--- src/rtl/timed_value_driver_pkg.sv ---
`default_nettype none
// ============================================================================
// Module      : tvd_pkg
// Description : Shared types and sizing constants for timed_value_driver.
//               Holds the controller state encoding and the schedule entry
//               layout at the default block configuration.
// Revision    : 1.0 - initial release
// ============================================================================
package tvd_pkg;

  // Default configuration of the driver; the modules take their own
  // parameters and derive local widths from them.
  localparam int TVD_WIDTH = 32;
  localparam int TVD_DEPTH = 8;
  localparam int TVD_DLY_W = 8;

  localparam int CNT_W = $clog2(TVD_DEPTH + 1);
  localparam int IDX_W = $clog2(TVD_DEPTH);

  typedef enum logic [0:0] {
    IDLE = 1'b0,
    RUN  = 1'b1
  } tvd_state_e;

  // One schedule entry: wait 'delay' idle cycles, then assign 'value'.
  typedef struct packed {
    logic [TVD_DLY_W-1:0] delay;
    logic [TVD_WIDTH-1:0] value;
  } tvd_entry_t;

endpackage
`default_nettype wire

--- src/rtl/timed_value_driver_if.sv ---
`default_nettype none
// ============================================================================
// Module      : timed_value_driver_if
// Description : Loader / control / value-bus bundle of timed_value_driver.
//               master : loader or testbench side (offers entries, controls)
//               slave  : the driver itself
//   load_valid/load_ready/load_delay/load_value : schedule entry handshake
//   clear/start/abort                           : control strobes
//   value/value_upd/busy/done/count             : driven bus and status
// Revision    : 1.0 - initial release
// ============================================================================
interface timed_value_driver_if #(
  parameter int WIDTH = 32,
  parameter int DEPTH = 8,
  parameter int DLY_W = 8
);

  logic                           load_valid;
  logic                           load_ready;
  logic [DLY_W-1:0]               load_delay;
  logic [WIDTH-1:0]               load_value;
  logic                           clear;
  logic                           start;
  logic                           abort;
  logic [WIDTH-1:0]               value;
  logic                           value_upd;
  logic                           busy;
  logic                           done;
  logic [$clog2(DEPTH+1)-1:0]     count;

  modport master (
    output load_valid, load_delay, load_value, clear, start, abort,
    input  load_ready, value, value_upd, busy, done, count
  );

  modport slave (
    input  load_valid, load_delay, load_value, clear, start, abort,
    output load_ready, value, value_upd, busy, done, count
  );

endinterface
`default_nettype wire

--- src/rtl/timed_value_driver_table.sv ---
`default_nettype none
// ============================================================================
// Module      : tvd_table
// Description : DEPTH-entry schedule register file. One synchronous write
//               port, two combinational read ports: port A returns the value
//               of the entry being fired, port B the delay of the entry that
//               arms the timer next. Storage has no reset.
//   clk              : write clock
//   we/waddr         : write strobe and address
//   wdelay/wvalue    : entry written
//   raddr_a/rvalue   : value read port
//   raddr_b/rdelay   : delay read port
// Revision    : 1.0 - initial release
// ============================================================================
module tvd_table #(
  parameter int WIDTH = 32,
  parameter int DLY_W = 8,
  parameter int DEPTH = 8,
  parameter int IDX_W = 3
) (
  input  wire logic             clk,
  input  wire logic             we,
  input  wire logic [IDX_W-1:0] waddr,
  input  wire logic [DLY_W-1:0] wdelay,
  input  wire logic [WIDTH-1:0] wvalue,
  input  wire logic [IDX_W-1:0] raddr_a,
  output logic      [WIDTH-1:0] rvalue,
  input  wire logic [IDX_W-1:0] raddr_b,
  output logic      [DLY_W-1:0] rdelay
);

  logic [DLY_W-1:0] r_delay_mem [DEPTH];
  logic [WIDTH-1:0] r_value_mem [DEPTH];

  always_ff @(posedge clk) begin
    if (we) begin
      r_delay_mem[waddr] <= wdelay;
      r_value_mem[waddr] <= wvalue;
    end
  end

  assign rvalue = r_value_mem[raddr_a];
  assign rdelay = r_delay_mem[raddr_b];

endmodule
`default_nettype wire

--- src/rtl/timed_value_driver.sv ---
`default_nettype none
// ============================================================================
// Module      : timed_value_driver
// Description : Scripted writer for a shared value bus. A table of
//               (delay, value) entries is loaded while idle and replayed on
//               start: each entry waits 'delay' cycles, then drives 'value'
//               with a one-cycle value_upd pulse. done pulses with the last
//               assignment. abort stops playback without firing.
//   clk   : rising-edge clock
//   rst_n : asynchronous active-low reset
//   bus   : loader handshake, control strobes, value bus and status
// Revision    : 1.0 - initial release
// ============================================================================
module timed_value_driver
  import tvd_pkg::*;
#(
  parameter int WIDTH = 32,
  parameter int DEPTH = 8,
  parameter int DLY_W = 8
) (
  input wire logic             clk,
  input wire logic             rst_n,
  timed_value_driver_if.slave  bus
);

  localparam int C_CNT_W = $clog2(DEPTH + 1);
  localparam int C_IDX_W = (DEPTH > 1) ? $clog2(DEPTH) : 1;

  tvd_state_e         r_state;
  tvd_state_e         w_state_nxt;
  logic [C_CNT_W-1:0] r_count;
  logic [C_IDX_W-1:0] r_idx;
  logic [DLY_W-1:0]   r_timer;
  logic [WIDTH-1:0]   r_value;
  logic               r_upd;
  logic               r_done;

  logic [C_IDX_W-1:0] w_rdb_idx;
  logic [DLY_W-1:0]   w_rd_delay;
  logic [WIDTH-1:0]   w_rd_value;
  logic               w_start_ok;
  logic               w_last;
  logic               w_load_ready;
  logic               w_load_fire;
  logic               w_busy;

  // clear outranks start, and an empty table cannot be started.
  assign w_start_ok  = bus.start && !bus.clear && (r_count != '0);
  assign w_last      = ((C_CNT_W'(r_idx) + C_CNT_W'(1)) == r_count);
  assign w_load_fire = bus.load_valid && w_load_ready;

  // Port B feeds the timer: entry 0 when starting, the following entry
  // while running. It is only consumed when idx+1 < count.
  assign w_rdb_idx = (r_state == RUN) ? (r_idx + C_IDX_W'(1)) : '0;

  tvd_table #(
    .WIDTH (WIDTH),
    .DLY_W (DLY_W),
    .DEPTH (DEPTH),
    .IDX_W (C_IDX_W)
  ) u_table (
    .clk     (clk),
    .we      (w_load_fire),
    .waddr   (r_count[C_IDX_W-1:0]),
    .wdelay  (bus.load_delay),
    .wvalue  (bus.load_value),
    .raddr_a (r_idx),
    .rvalue  (w_rd_value),
    .raddr_b (w_rdb_idx),
    .rdelay  (w_rd_delay)
  );

  // State register
  always_ff @(posedge clk or negedge rst_n) begin
    if (!rst_n) begin
      r_state <= IDLE;
    end else begin
      r_state <= w_state_nxt;
    end
  end

  // Next-state logic; abort wins over a fire due in the same cycle.
  always_comb begin
    w_state_nxt = r_state;
    case (r_state)
      IDLE: begin
        if (w_start_ok) begin
          w_state_nxt = RUN;
        end
      end
      RUN: begin
        if (bus.abort) begin
          w_state_nxt = IDLE;
        end else if ((r_timer == '0) && w_last) begin
          w_state_nxt = IDLE;
        end
      end
      default: w_state_nxt = IDLE;
    endcase
  end

  // State-decoded outputs
  always_comb begin
    w_busy       = (r_state == RUN);
    w_load_ready = (r_state == IDLE) && (r_count < C_CNT_W'(DEPTH)) &&
                   !bus.start && !bus.clear;
  end

  // Counters, timer and registered bus outputs
  always_ff @(posedge clk or negedge rst_n) begin
    if (!rst_n) begin
      r_count <= '0;
      r_idx   <= '0;
      r_timer <= '0;
      r_value <= '0;
      r_upd   <= 1'b0;
      r_done  <= 1'b0;
    end else begin
      r_upd  <= 1'b0;
      r_done <= 1'b0;
      if (r_state == IDLE) begin
        if (bus.clear) begin
          r_count <= '0;
        end else if (w_start_ok) begin
          r_idx   <= '0;
          r_timer <= w_rd_delay;
        end else if (w_load_fire) begin
          r_count <= r_count + C_CNT_W'(1);
        end
      end else begin
        if (bus.abort) begin
          r_idx <= '0;
        end else if (r_timer != '0) begin
          r_timer <= r_timer - DLY_W'(1);
        end else begin
          r_value <= w_rd_value;
          r_upd   <= 1'b1;
          if (w_last) begin
            r_done <= 1'b1;
            r_idx  <= '0;
          end else begin
            r_idx   <= r_idx + C_IDX_W'(1);
            r_timer <= w_rd_delay;
          end
        end
      end
    end
  end

  assign bus.load_ready = w_load_ready;
  assign bus.value      = r_value;
  assign bus.value_upd  = r_upd;
  assign bus.busy       = w_busy;
  assign bus.done       = r_done;
  assign bus.count      = r_count;

endmodule
`default_nettype wire

--- src/flat_wrapper.sv ---
// flat-port wrapper written by rule: the top's interface ports become plain ports
module timed_value_driver_flat import tvd_pkg::*;
#(
  parameter int WIDTH = 32,
  parameter int DEPTH = 8,
  parameter int DLY_W = 8
)
  (clk, rst_n, bus_load_valid, bus_load_delay, bus_load_value, bus_clear, bus_start, bus_abort, bus_load_ready, bus_value, bus_value_upd, bus_busy, bus_done, bus_count);
  timed_value_driver_if #(.WIDTH(WIDTH), .DEPTH(DEPTH), .DLY_W(DLY_W)) bus_i ();
  input wire logic clk;
  input wire logic rst_n;
  input wire logic [$bits(bus_i.load_valid)-1:0] bus_load_valid;
  input wire logic [$bits(bus_i.load_delay)-1:0] bus_load_delay;
  input wire logic [$bits(bus_i.load_value)-1:0] bus_load_value;
  input wire logic [$bits(bus_i.clear)-1:0] bus_clear;
  input wire logic [$bits(bus_i.start)-1:0] bus_start;
  input wire logic [$bits(bus_i.abort)-1:0] bus_abort;
  output wire logic [$bits(bus_i.load_ready)-1:0] bus_load_ready;
  output wire logic [$bits(bus_i.value)-1:0] bus_value;
  output wire logic [$bits(bus_i.value_upd)-1:0] bus_value_upd;
  output wire logic [$bits(bus_i.busy)-1:0] bus_busy;
  output wire logic [$bits(bus_i.done)-1:0] bus_done;
  output wire logic [$bits(bus_i.count)-1:0] bus_count;
  assign bus_i.load_valid = bus_load_valid;
  assign bus_i.load_delay = bus_load_delay;
  assign bus_i.load_value = bus_load_value;
  assign bus_i.clear = bus_clear;
  assign bus_i.start = bus_start;
  assign bus_i.abort = bus_abort;
  assign bus_load_ready = bus_i.load_ready;
  assign bus_value = bus_i.value;
  assign bus_value_upd = bus_i.value_upd;
  assign bus_busy = bus_i.busy;
  assign bus_done = bus_i.done;
  assign bus_count = bus_i.count;
  timed_value_driver #(.WIDTH(WIDTH), .DEPTH(DEPTH), .DLY_W(DLY_W)) u_core (.clk(clk), .rst_n(rst_n), .bus(bus_i));
endmodule
--- config.mk ---
export PLATFORM = ihp-sg13g2
export DESIGN_NAME = timed_value_driver_flat
export DESIGN_NICKNAME = d
export VERILOG_FILES = /design/src/rtl/timed_value_driver_pkg.sv /design/src/rtl/timed_value_driver_if.sv /design/src/rtl/timed_value_driver_table.sv /design/src/rtl/timed_value_driver.sv /design/src/flat_wrapper.sv
export SDC_FILE = /design/constraint.sdc
export NUM_CORES = 1
export LEC_CHECK = 0
export ABC_AREA = 1
export BUFFER_PORTS_ARGS = -buffer_cell sg13g2_buf_2
export CAP_MARGIN = 20
export CELL_PAD_IN_SITES_DETAIL_PLACEMENT = 1
export CELL_PAD_IN_SITES_GLOBAL_PLACEMENT = 1
export CORE_MARGIN = 20
export CORE_UTILIZATION = 50
export DETAILED_ROUTE_END_ITERATION = 12
export PLACE_DENSITY = 0.82
export REMOVE_ABC_BUFFERS = 1
export SYNTH_ARGS = -nofsm -noshare
export SYNTH_HDL_FRONTEND = slang
export SYNTH_HIERARCHICAL = 1
export SYNTH_SLANG_ARGS = --single-unit
--- constraint.sdc ---
create_clock -name clk -period 3.05 [get_ports clk]
set_input_delay 0.61 -clock clk [delete_from_list [all_inputs] [get_ports clk]]
set_output_delay 0.61 -clock clk [all_outputs]
set_load 0.01 [all_outputs]
==> results of run 1 <==
==> kinds of logic after synthesis <==
family / Yosys count / share of synthesized area, %
AOI/OAI and AO/OA: 404 / 10.3
xor gates and xnor gates: 5 / 0.204
buffers and inverters: 440 / 13.2
DFF: 370 / 50.9
other: 1 / 0.0204
and+or+nand+nor: 1149 / 25.4
==> path summary, 6_finish.rpt <==
kind	start	end	slack (ns)	depth (start not counted)
worst max-delay path	u_core/r_idx[0]	u_core/r_timer[7]	0.91	17
worst min-delay path	u_core/u_table/r_value_mem[1][25]	u_core/u_table/r_value_mem[1][25]	0.29	2
worst max register to register	u_core/r_idx[0]	u_core/r_timer[7]	0.91	17
worst min register to register	u_core/u_table/r_value_mem[1][25]	u_core/u_table/r_value_mem[1][25]	0.29	2
max in group asynchronous	rst_n	u_core/bus.value[13]	1.86	3
min in group asynchronous	rst_n	u_core/bus.count[3]	0.55	1
==> area by class of cell <==
cell class | count | area share [%]
timing repair buffer | 294 | 5.80
sequential | 370 | 45.8
inverter | 298 | 4.14
multi-input combinational | 1558 | 32.3
clock buffer | 58 | 6.15
tie | 320 | 5.86
==> stage by stage <==
| stage | worst slack, ns | util [%] | total power, mW |
|---|---|---|---|
| floorplan | -0.717 | - | 11.6 |
| global placement | 0.871 | 53.5 | 12.5 |
| detailed placement | 0.738 | 53.5 | 12.7 |
| CTS | 0.886 | 57.0 | 16.7 |
| global route | 0.613 | 57.0 | 17.5 |
| finish | 0.905 | 57.0 | 16.6 |
==> Yosys cell counts, drive strengths merged <==
library cell and count:
nand2 814, o21ai 317, nor4 1, a21oi 87, nor3 4, nor2 96, nand4 8, tiehi 1
buf 142, and3 2, xnor2 3, nand3 93, dfrbpq 370, inv 298, nor2b 46, nand2b 85
xor2 2
==> worst register-to-register path: cells and delay by family, from the launching register on <==
| family | cells | stage delay (ns) |
|---|---|---|
| buffers and inverters | 3 | 0.64 |
| AND/OR/NAND/NOR | 14 | 1.20 |
| flip-flops | 1 | 0.19 |
==> per-layer routing <==
layer / up-vias / share of wire, %
Metal5: - / 0
Metal2: 7097 / 57
Metal4: 0 / 2.1
Metal3: 199 / 41
Metal1: 8355 / -
==> power by group through the flow <==
stage | clock [mW] | combinational, mW | sequential, mW
finish | 3.96 | 3.34 | 9.34
global route | 4.16 | 3.84 | 9.45
global placement | 0 | 3.16 | 9.34
detailed placement | 0 | 3.32 | 9.39
CTS | 3.99 | 3.37 | 9.35
floorplan | 0 | 2.29 | 9.30
==> sequential cells by signal, summed over array words and instances (netlist names) <==
register / count
u_core/bus.count: 4
u_core/bus.value: 32
u_core/u_table/r_delay_mem: 64
u_core/bus.done: 1
u_core/r_timer: 8
u_core/r_idx: 3
u_core/bus.value_upd: 1
u_core/u_table/r_value_mem: 256
u_core/bus.busy: 1
==> metrics list, run 1 <==
* Result of the run: completed
* Number of maximum-capacitance violations: 0
* Sequential cell area: 18,100 um2
- After detailed routing, the average wire length per cell comes to 24.5 um.
- Summed over all layers, the routed wires come to 71.1 mm.
* Static Leak: approximately 1800 nW
- Drt initial violations: between 600 and 700
* Overall die area: 94,200 um2
- Clock skew: 0.00830 ns
- For the worst-skew pair, the clock arrives at the later sink with an insertion delay of 0.34 ns.
- Vias per cell: 5.40
- Total clock buffers created by CTS: 56
- For this run, global-route usage on Metal4 was measured as less than 1%.
- Leading post-synthesis cells by cell area: dfrbpq_1 (51%), nand2_1 (16%), o21ai_1 (8.1%), inv_1 (4.5%), buf_16 (3.4%)
- The worst path in the final design needs a cycle of roughly 2.1 ns, including I/O delays and setup.
- Min-Delay Path Class: flip-flop to flip-flop
* Chain of cells forming the critical path: buf_1 > nand2_1 > nand2_1 > nand2_1 > nor2_1 > buf_1 > buf_1 > nor2_1 > nor2b_1 > nand2_1 > nand2_1 > nand2_1 > nand2_1 > nand2_1 > nand2_1 > nand2_1 > nand2_1
- Type of the worst setup path: flip-flop to flip-flop
* Syn Std Cell Area: around 36,000 um2
* Number of I/O port buffers: 85
* Final setup violation count: 0
- Relative to the synthesized area, the layout overhead comes to 11.2%.
- Clock edge transition at the registers on the reported setup and hold paths: 0.03 ns
- The library cell used most frequently in the layout, excluding fill and tap cells, is nand2_1.
- The wire-length estimate of the detail-placed layout is 53.6 mm.
- Fillcell total: 4,915
- Number of well taps: 0
* Net switching power: about 4 mW
- RSZ-0062 raised after global routing: no
- The share of total power dissipated in the clock network is 23.8%.
- Data on the critical path arrives at its endpoint at around 2.4 ns.
- The initial antenna violation count came to 0.
- Most frequent CP cell: nand2_1
- Detailed routing placed a total of 29.3 mm of wire on Metal3.
* Metal2 track utilization from global routing: 25.4%
- Post-DRT Antenna Nets: 0
- Final net count: slightly below 3,000
* Part of the Yosys area used for sequential elements: 50.9%
* Post-CTS Repair Setup Buffers: 0
* Max rail drop VDD: around 0.012 V
* Crit path max-delay cell type: nor2_1
- In the final layout, the multi-input gates occupy 12,800 um2.
* Core footprint: approximately 69,000 um2
* Overall die width: 307 um
* Global router's overall resource usage: under 10%
- Area after detailed placement: 37,200 um2
- CTS H-tree depth: 3
* Placed Cells: approximately 2,800
* Via count of the first global-routing pass: 16,600
- Dividing the final minimum period by the clock period gives between 70% and 80%.
- During I/O placement, the number of pins put on the boundary was 86.
- Synthesized area per cell: 15.0 um2
- TritonCTS built the clock tree.
* First-pass GRT wire length: around 110 mm
- Layer with the highest usage: Metal2
- The number of hold violations in the final report came to 0.
- Counting along the longest clock path gives a buffer depth of 3.
- Synthesis produced a netlist whose cell count is around 2,400.
* Fraction of post-synthesis cell area in the top cell type by area: 50.9%
- TritonCTS Sinks: 370
- Yosys warning total: 5
* Maximum fanout along the worst path: 8
- For this design the ratio of total power to cell area is 420 nW/um2.
* Starting utilization of the core area: 51.2%
- Total number of vias: 15,700
- Die height: 307 um
* Required time of the critical path: between 3 and 4 ns
- Worst slew margin relative to its limit: 85.5%
- The final count of pins violating max slew came to 0.
- For the pin with the worst max-slew slack, the measured transition is 0.364 ns.
- Worst Setup End Kind: flip-flop
- The number of max-fanout violations in the final report was 0.
* Nature of the critical path startpoint: flip-flop
- The top cell types in the final layout, fill and taps aside, are nand2_1 (793), dfrbpq_1 (370), tiehi (320), o21ai_1 (317), inv_1 (295).
* Buffer type at the clock tree root: buf_8
- Category of cells accounting for the largest share of critical-path delay: simple AND/OR/NAND/NOR gates
* Congestion Overflow GR: 0
- Non-filler cells, final: 2,898
- Metal3 layer usage reported by global route: 15.0%
- Switching part of the total power: 23.7%
* Pre-antenna DRT Iters: 4
- Of the cells placed in the final design, the portion with a size suffix greater than 1 is 7.14%.
- Gp weighted congestion: 0.476
* Internal: 12.7 mW
- After floorplanning, the core was divided into 69 placement rows.
- In the routed design, unresolved DRC markers number 0.
- Buf/Inv on CP: 3
- Total of hold buffers inserted after clock tree synthesis: 0
- Cell variety after synth: 28
* Logic gate share of total power: 20.1%
- The number of gates resized after CTS was 0.
* Final hold slack: about 0.29 ns
- After detailed routing, the wire length on Metal2 is 40.3 mm.
* Library cell occupying the most area in the post-synthesis netlist: dfrbpq_1
- Seq pwr share: 56.1%
- Largest net degree at the start of global routing: 9
- Antenna diode count: 0
* Total Neg Setup Slack: 0 ns
- For this run, the slowest stage of the critical path takes 0.30 ns.
* Final std cell area, no fill: around 40,000 um2
- Register bit total from synthesis: 370
* DR WL Metal4: between 1.5 and 2 mm
* F_max: roughly 470 MHz
No activity file was read; power rests on OpenSTA's default activity.
==> inputs of run 2 (changes only) <==
--- a/config.mk
+++ b/config.mk
@@ -11,9 +11,9 @@
 export CELL_PAD_IN_SITES_DETAIL_PLACEMENT = 1
 export CELL_PAD_IN_SITES_GLOBAL_PLACEMENT = 1
 export CORE_MARGIN = 20
-export CORE_UTILIZATION = 50
+export CORE_UTILIZATION = 49
 export DETAILED_ROUTE_END_ITERATION = 12
-export PLACE_DENSITY = 0.82
+export PLACE_DENSITY = 0.8
 export REMOVE_ABC_BUFFERS = 1
 export SYNTH_ARGS = -nofsm -noshare
 export SYNTH_HDL_FRONTEND = slang
==> constraint.sdc (replaced) <==
create_clock -name clk -period 2.11 [get_ports clk]
set_input_delay 0.422 -clock clk [delete_from_list [all_inputs] [get_ports clk]]
set_output_delay 0.422 -clock clk [all_outputs]
set_load 0.01 [all_outputs]
==> metrics list, run 2 (synthesis results as in run 1) <==
- The worst setup path is of the flip-flop to flip-flop kind.
- In this run the critical register-to-register path is launched from u_core/r_idx[1].
- Overall die area: between 90,000 and 100,000 um2
- The die is between 300 and 400 um tall.
- Utilization after layout: a little under three fifths
- The worst hold path begins at u_core/u_table/r_value_mem[3][14].
* Layout-stage area growth over the synthesis result: 12.3%
* CTS Buffer Depth: 3
- Overall die width: 310 um
* Number of I/O port buffers: 85
- Final period utilization: 89.8%
- The H-tree generated during clock tree synthesis spans 3 levels.
- Global router's overall resource usage: 9.99%
* Clock edge transition at the registers on the reported setup and hold paths: 0.03 ns
* Crit path max-delay cell type: dfrbpq_1
- Maximum fanout along the worst path: 8
- In this run the worst setup path begins at u_core/r_idx[1].
- More flip-flops sit in one register than any other, and that register is u_core/u_table/r_value_mem.
- The initial utilization of the core area, before any placement, comes to 50.0%.
- Transition time at the pin with the least slew margin: 0.347 ns
- Drt initial violations: around 600
- The final count of pins violating max slew came to 0.
* Core footprint: roughly 71,000 um2
- Timing analysis after detailed placement gives a worst setup slack of 0.158 ns.
- The worst pin sits at a relative slew slack of between 80% and 90%.
- Seq pwr share: 56.0%
- After detailed routing, the average wire length per cell comes to 25.1 um.
* Min cycle time layout: 1.90 ns
* Layout cell share with drive strength beyond 1: 8.27%
- After clock tree synthesis, the flow added hold-fix buffers numbering 0.
- Combinational logic is responsible for around a fifth of the overall power.
* Chain of cells forming the critical path: nand2_1 > nand2_1 > nand2_1 > nor2_1 > buf_2 > buf_1 > nor2_1 > nor2b_1 > nand2_1 > nand2_1 > nand2_1 > nand2_1 > nand2_1 > nand2_1 > nand2_1 > nand2_1
- For this run, the post-layout net count is 2,972.
* Gp weighted congestion: 0.480
- Resized cells post-CTS: 0
- STA classifies the critical path endpoint as a flip-flop.
* Clock tree from TritonCTS: built
- The library cells used most frequently in the layout, excluding fill and tap cells, are nand2_1 (793), dfrbpq_1 (370), tiehi (320), o21ai_1 (317), inv_1 (295).
- The number of max-fanout violations in the final report was 0.
* Antenna diode count: 0
- Min-Delay Path Class: flip-flop to flip-flop
- For the worst setup path, the data arrival time is 2.11 ns.
- Congestion Overflow GR: 0
* Worst Slack Setup Final: 0.215 ns
- Net switching is 23.9% of the power.
* Clock skew: 0.00910 ns
* Required time of the critical path: ~2.3 ns
- Post-CTS timing repair inserted 0 buffers for setup.
- Post-DP HPWL: 55.8 mm
- Total clock buffers created by CTS: 56
* Via count of the first global-routing pass: 16,700
- The first TritonRoute pass finished after 4 iterations.
- During tapcell insertion the tool placed 0 well taps.
- Initial antenna violation count: 0
- First-pass GRT wire length: ~110 mm
- The number of hold violations in the final report is 0.
- Setup violations remaining at the end of the flow were counted as 0.
* Buffer type at the clock tree root: buf_8
- IR analysis of the VDD net gives a maximum drop of 0.0218 V.
- Cell Rows: 70
- The cell that appears most often on the critical path is nand2_1.
- Of the total power, the clock network draws 23.7%.
- The detailed router put a total of 41.8 mm of wire on Metal2.
- The design draws 24.2 mW.
- Max FFs per register: 256
* Most common cell after layout, fill and taps aside: nand2_1
- Number of maximum-capacitance violations: 0
- In the routed design, unresolved DRC markers number 0.
* Net switching power: 5.77 mW
* Clock latency reported for the late side of the worst-skew pair: about 0.34 ns
- Entering global routing, the biggest net connects 9 pins.
- Internal: between 15 and 20 mW
- Counting the fill cells in the layout gives 5,021.
- F_max: approximately 530 MHz
* Post-DRT Antenna Nets: 0
- The run finished with clean final reports.
- Using the TritonRoute via totals, the vias-per-cell ratio works out to 5.44.
* Static Leak: between 1500 and 2000 nW
- Slowest stage delay, CP: 0.25 ns
- The routed design has 73.4 mm of wire.
- In the final layout, flip-flops and latches occupy roughly 18,000 um2.
* Power density over the cells: just over 600 nW/um2
- Setup repair after global routing left no endpoint under its margin.
- The worst setup path is launched from a flip-flop.
- Detailed routing placed a total of 1.25 mm of wire on Metal4.
* Ports: 86
* Metal3 WL post-DR: 30.3 mm
- TritonCTS Sinks: between 300 and 400
- Total area of multi-input combinational cells: 12,800 um2
- The routed layout has ~16,000 vias.
run 2: changes by cell type in the layout (fill, tap and decap cells not counted), sizes merged:
| cell | delta |
|---|---|
| buf | +28 |
run 2: layout make-up:
type | instances | share of cell area (%)
clock buffer | 58 | 6.09
inverter | 298 | 4.10
multi-input combinational | 1558 | 32.0
sequential | 370 | 45.3
tie | 320 | 5.81
timing repair buffer | 322 | 6.67
run 2: stage by stage:
stage          hold WS (ns)  TNS [ns]  instance area (um2)  std cells
6_report              0.288         0                40000       2926
5_1_grt               0.281         0                40000       2926
2_1_floorplan         0.266   -101.33                34900       2546
4_1_cts               0.270         0                40000       2926
3_3_place_gp          0.275         0                37500       2868
3_5_place_dp          0.281         0                37500       2868
run 2: metal layers:
| layer | track usage [%] | vias up |
|---|---|---|
| Metal2 | 25.8 | 7292 |
| Metal3 | 15.2 | 211 |
| Metal5 | 0 | - |
| Metal4 | 0.0580 | 2 |
| Metal1 | - | 8408 |
run 2: final timing paths:
path / slack [ns] / depth (start not counted) / endpoint
max in group asynchronous: 1.24 / 3 / u_core/bus.value[16]
min: 0.29 / 2 / u_core/u_table/r_value_mem[3][14]
max: 0.21 / 16 / u_core/r_timer[1]
min in group asynchronous: 0.39 / 1 / u_core/bus.value[2]
max reg2reg: 0.21 / 16 / u_core/r_timer[1]
min reg2reg: 0.29 / 2 / u_core/u_table/r_value_mem[3][14]
run 2: worst max-delay path, delay by kind of cell (launching register included):
family	cells	cell delay (ns)
and+or+nand+nor	14	1.14
buffers and inverters	2	0.38
DFF	1	0.25
run 2: power by group through the flow:
stage,combinational (mW),clock (mW),sequential [mW]
after global routing,5.62,6.02,13.7
after detailed placement,4.88,0,13.6
after CTS,4.95,5.77,13.5
after floorplan,3.31,0,13.4
final,4.92,5.71,13.5
after global placement,4.64,0,13.5
==> inputs of run 3 (changes only) <==
--- a/config.mk
+++ b/config.mk
@@ -14,7 +14,6 @@
 export CORE_UTILIZATION = 49
 export DETAILED_ROUTE_END_ITERATION = 12
 export PLACE_DENSITY = 0.8
-export REMOVE_ABC_BUFFERS = 1
 export SYNTH_ARGS = -nofsm -noshare
 export SYNTH_HDL_FRONTEND = slang
 export SYNTH_HIERARCHICAL = 1
==> metrics list, run 3 (synthesis results as in run 1) <==
- At the later pin of the worst-skew pair, clock insertion delay measures 0.33 ns.
- Number of I/O port buffers: 85
- Summed over all nets, wire length on Metal3 after detailed routing comes to 30.0 mm.
- Max rail drop VDD: 0.00863 V
- Entering global routing, the biggest net connects 9 pins.
- CTS Buffer Depth: 3
- Wl on Metal2: around 40 mm
- The worst register-to-register path begins at u_core/r_idx[0].
* Cell Rows: 70
* Total detailed-routing wirelength: 71.2 mm
* Static Leak: 1850 nW
- Final period utilization: 88.5%
- Counting every sink on the clock net gives 370.
- Global router's overall resource usage: 9.73%
- First-pass GRT wire length: ~110 mm
- Data on the critical path arrives at its endpoint at 2.05 ns.
- The HPWL after detailed placement is 54.0 mm.
- The slowest stage of the critical path is the dfrbpq_1 cell.
- The die covers 95,800 um2.
- Layout-stage area growth over the synthesis result: 12.0%
- Antenna diode count: 0
- CTS H-tree depth: 3
- Via count of the first global-routing pass: 16,700
- Final hold slack: 0.286 ns
* Starting utilization of the core area: 50.0%
- At the pin with the least slew margin, the transition time is 0.311 ns.
* Buffer type at the clock tree root: buf_8
- Clock skew: 0.00880 ns
* Layout cell share with drive strength beyond 1: under 10%
- Fillcell total: 5,032
* F_max: 535 MHz
- In this run the critical register-to-register path is captured at u_core/bus.value[10].
- Required time of the critical path: 2.30 ns
- Setup repair after global routing left no endpoint under its margin.
- Overall die width: 310 um
- Initial antenna violation count: 0
* DRC violations left: 0
- Die height: 310 um
- For the finished layout, the period the worst path requires is approximately 1.9 ns.
* Total of hold buffers inserted after clock tree synthesis: 0
* Number of max-fanout violations in the final report: 0
* Min-Delay Path Class: flip-flop to flip-flop
- TritonCTS built the clock tree.
* Most frequent cells in the layout: nand2_1 (793), dfrbpq_1 (370), tiehi (320), o21ai_1 (317), inv_1 (295)
- Tap insertion was completed with 0 tapcells.
- In the final timing run, aggregate negative setup slack is 0 ns.
* Number of maximum-capacitance violations: 0
* Result of the run: completed
- TritonCTS created 56 clock buffers.
- DR WL Metal4: 1.31 mm
* Core footprint: 71,300 um2
* Nature of the critical path startpoint: flip-flop
- Congestion Overflow GR: 0
* Slowest stage delay, CP: 0.21 ns
- The final route contains 15,800 vias.
- Max FFs per register: 256
- Capture endpoint of the worst hold path: u_core/u_table/r_value_mem[0][9]
- Count of pins over their slew limit: 0
- Chain of cells forming the critical path: buf_2 > buf_1 > buf_1 > buf_1 > buf_1 > nor2b_1 > nand2_1 > nand2_1 > nand2_1 > nand2_1 > inv_1 > o21ai_1
- Maximum fanout along the worst path: 8
* Resized cells post-CTS: 0
* Power density over the cells: 605 nW/um2
- For this block, the initial DRC count from the detailed router was around 610.
- Final setup violation count: 0
- Average wire per cell in the routed design: 24.4 um
- Sequential cell area: about 18,000 um2
- The count of nets left with antenna violations once routing finished came out at 0.
- STA classifies the critical path endpoint as a flip-flop.
- Cell count of the worst hold path: 2
* Post-CTS Repair Setup Buffers: 0
- Pre-antenna DRT Iters: 5
- The congestion estimate from routability-driven global placement came to 0.484.
- Register bank with the most flops: u_core/u_table/r_value_mem
- Utilization after layout: 56.0%
* Clock edge transition at the registers on the reported setup and hold paths: roughly 0.03 ns
- Using the TritonRoute via totals, the vias-per-cell ratio works out to roughly 5.4.
- Start point of the worst min-delay path: u_core/u_table/r_value_mem[0][9]
- The critical path is of the flip-flop to flip-flop type.
- Leaving out fill and tap cells, the most frequent cell in the layout is nand2_1.
- Setup slack on the worst reg-to-reg path comes out at between 0.2 and 0.25 ns.
- Final net count: 2,968
- Total area of multi-input combinational cells: roughly 13,000 um2
- Worst slew margin relative to its limit: 87.6%
- Worst Reg2Reg Path Length in Cells: 12
* Final Hold Vio Count: 0
- Ports: 86
run 3: stage by stage:
| step | setup slack, ns | power [mW] | std cells | cell area [um2] |
|---|---|---|---|---|
| floorplan | 0.613 | 17.0 | 2688 | 37900 |
| global placement | 0.226 | 18.2 | 2863 | 37400 |
| detailed placement | 0.127 | 18.5 | 2864 | 37500 |
| CTS | 0.249 | 24.2 | 2922 | 39900 |
| global route | 0.0902 | 25.3 | 2922 | 39900 |
| finish | 0.242 | 24.1 | 2922 | 39900 |
run 3: worst max-delay path by stage:
stage,from,end,slack [ns],cells after the start
after floorplan,bus_clear,u_core/u_table/r_delay_mem[2][0],0.61,9
after CTS,u_core/r_idx[0],u_core/bus.value[10],0.25,12
final,u_core/r_idx[0],u_core/bus.value[10],0.24,12
after global placement,bus_clear,u_core/u_table/r_value_mem[2][7],0.23,9
after detailed placement,bus_clear,u_core/u_table/r_value_mem[2][5],0.13,10
after global routing,u_core/r_idx[0],u_core/bus.value[10],0.09,12
run 3: final cells by class:
type	count	share of cell area (%)
sequential	370	45.4
inverter	298	4.11
clock buffer	58	6.10
timing repair buffer	318	6.46
multi-input combinational	1558	32.1
tie	320	5.82
run 3: metal layers:
metal / vias up / track usage, % / share of wire (%)
Metal5: - / 0 / 0.034
Metal4: 2 / 0 / 1.8
Metal3: 200 / 15.3 / 42
Metal2: 7211 / 24.5 / 56
Metal1: 8405 / - / -
run 3: power by group:
part           internal (mW)  total (mW)  switching (mW)
Combinational           2.03        4.91            2.89
Sequential              12.7        13.5           0.833
Clock                   3.67        5.69            2.02
run 3: worst max-delay path: cells and delay by family (launching register included):
family | cells | cell delay [ns]
buf+inv | 6 | 1.00
simple gates | 5 | 0.39
flops | 1 | 0.21
compound gates | 1 | 0.11
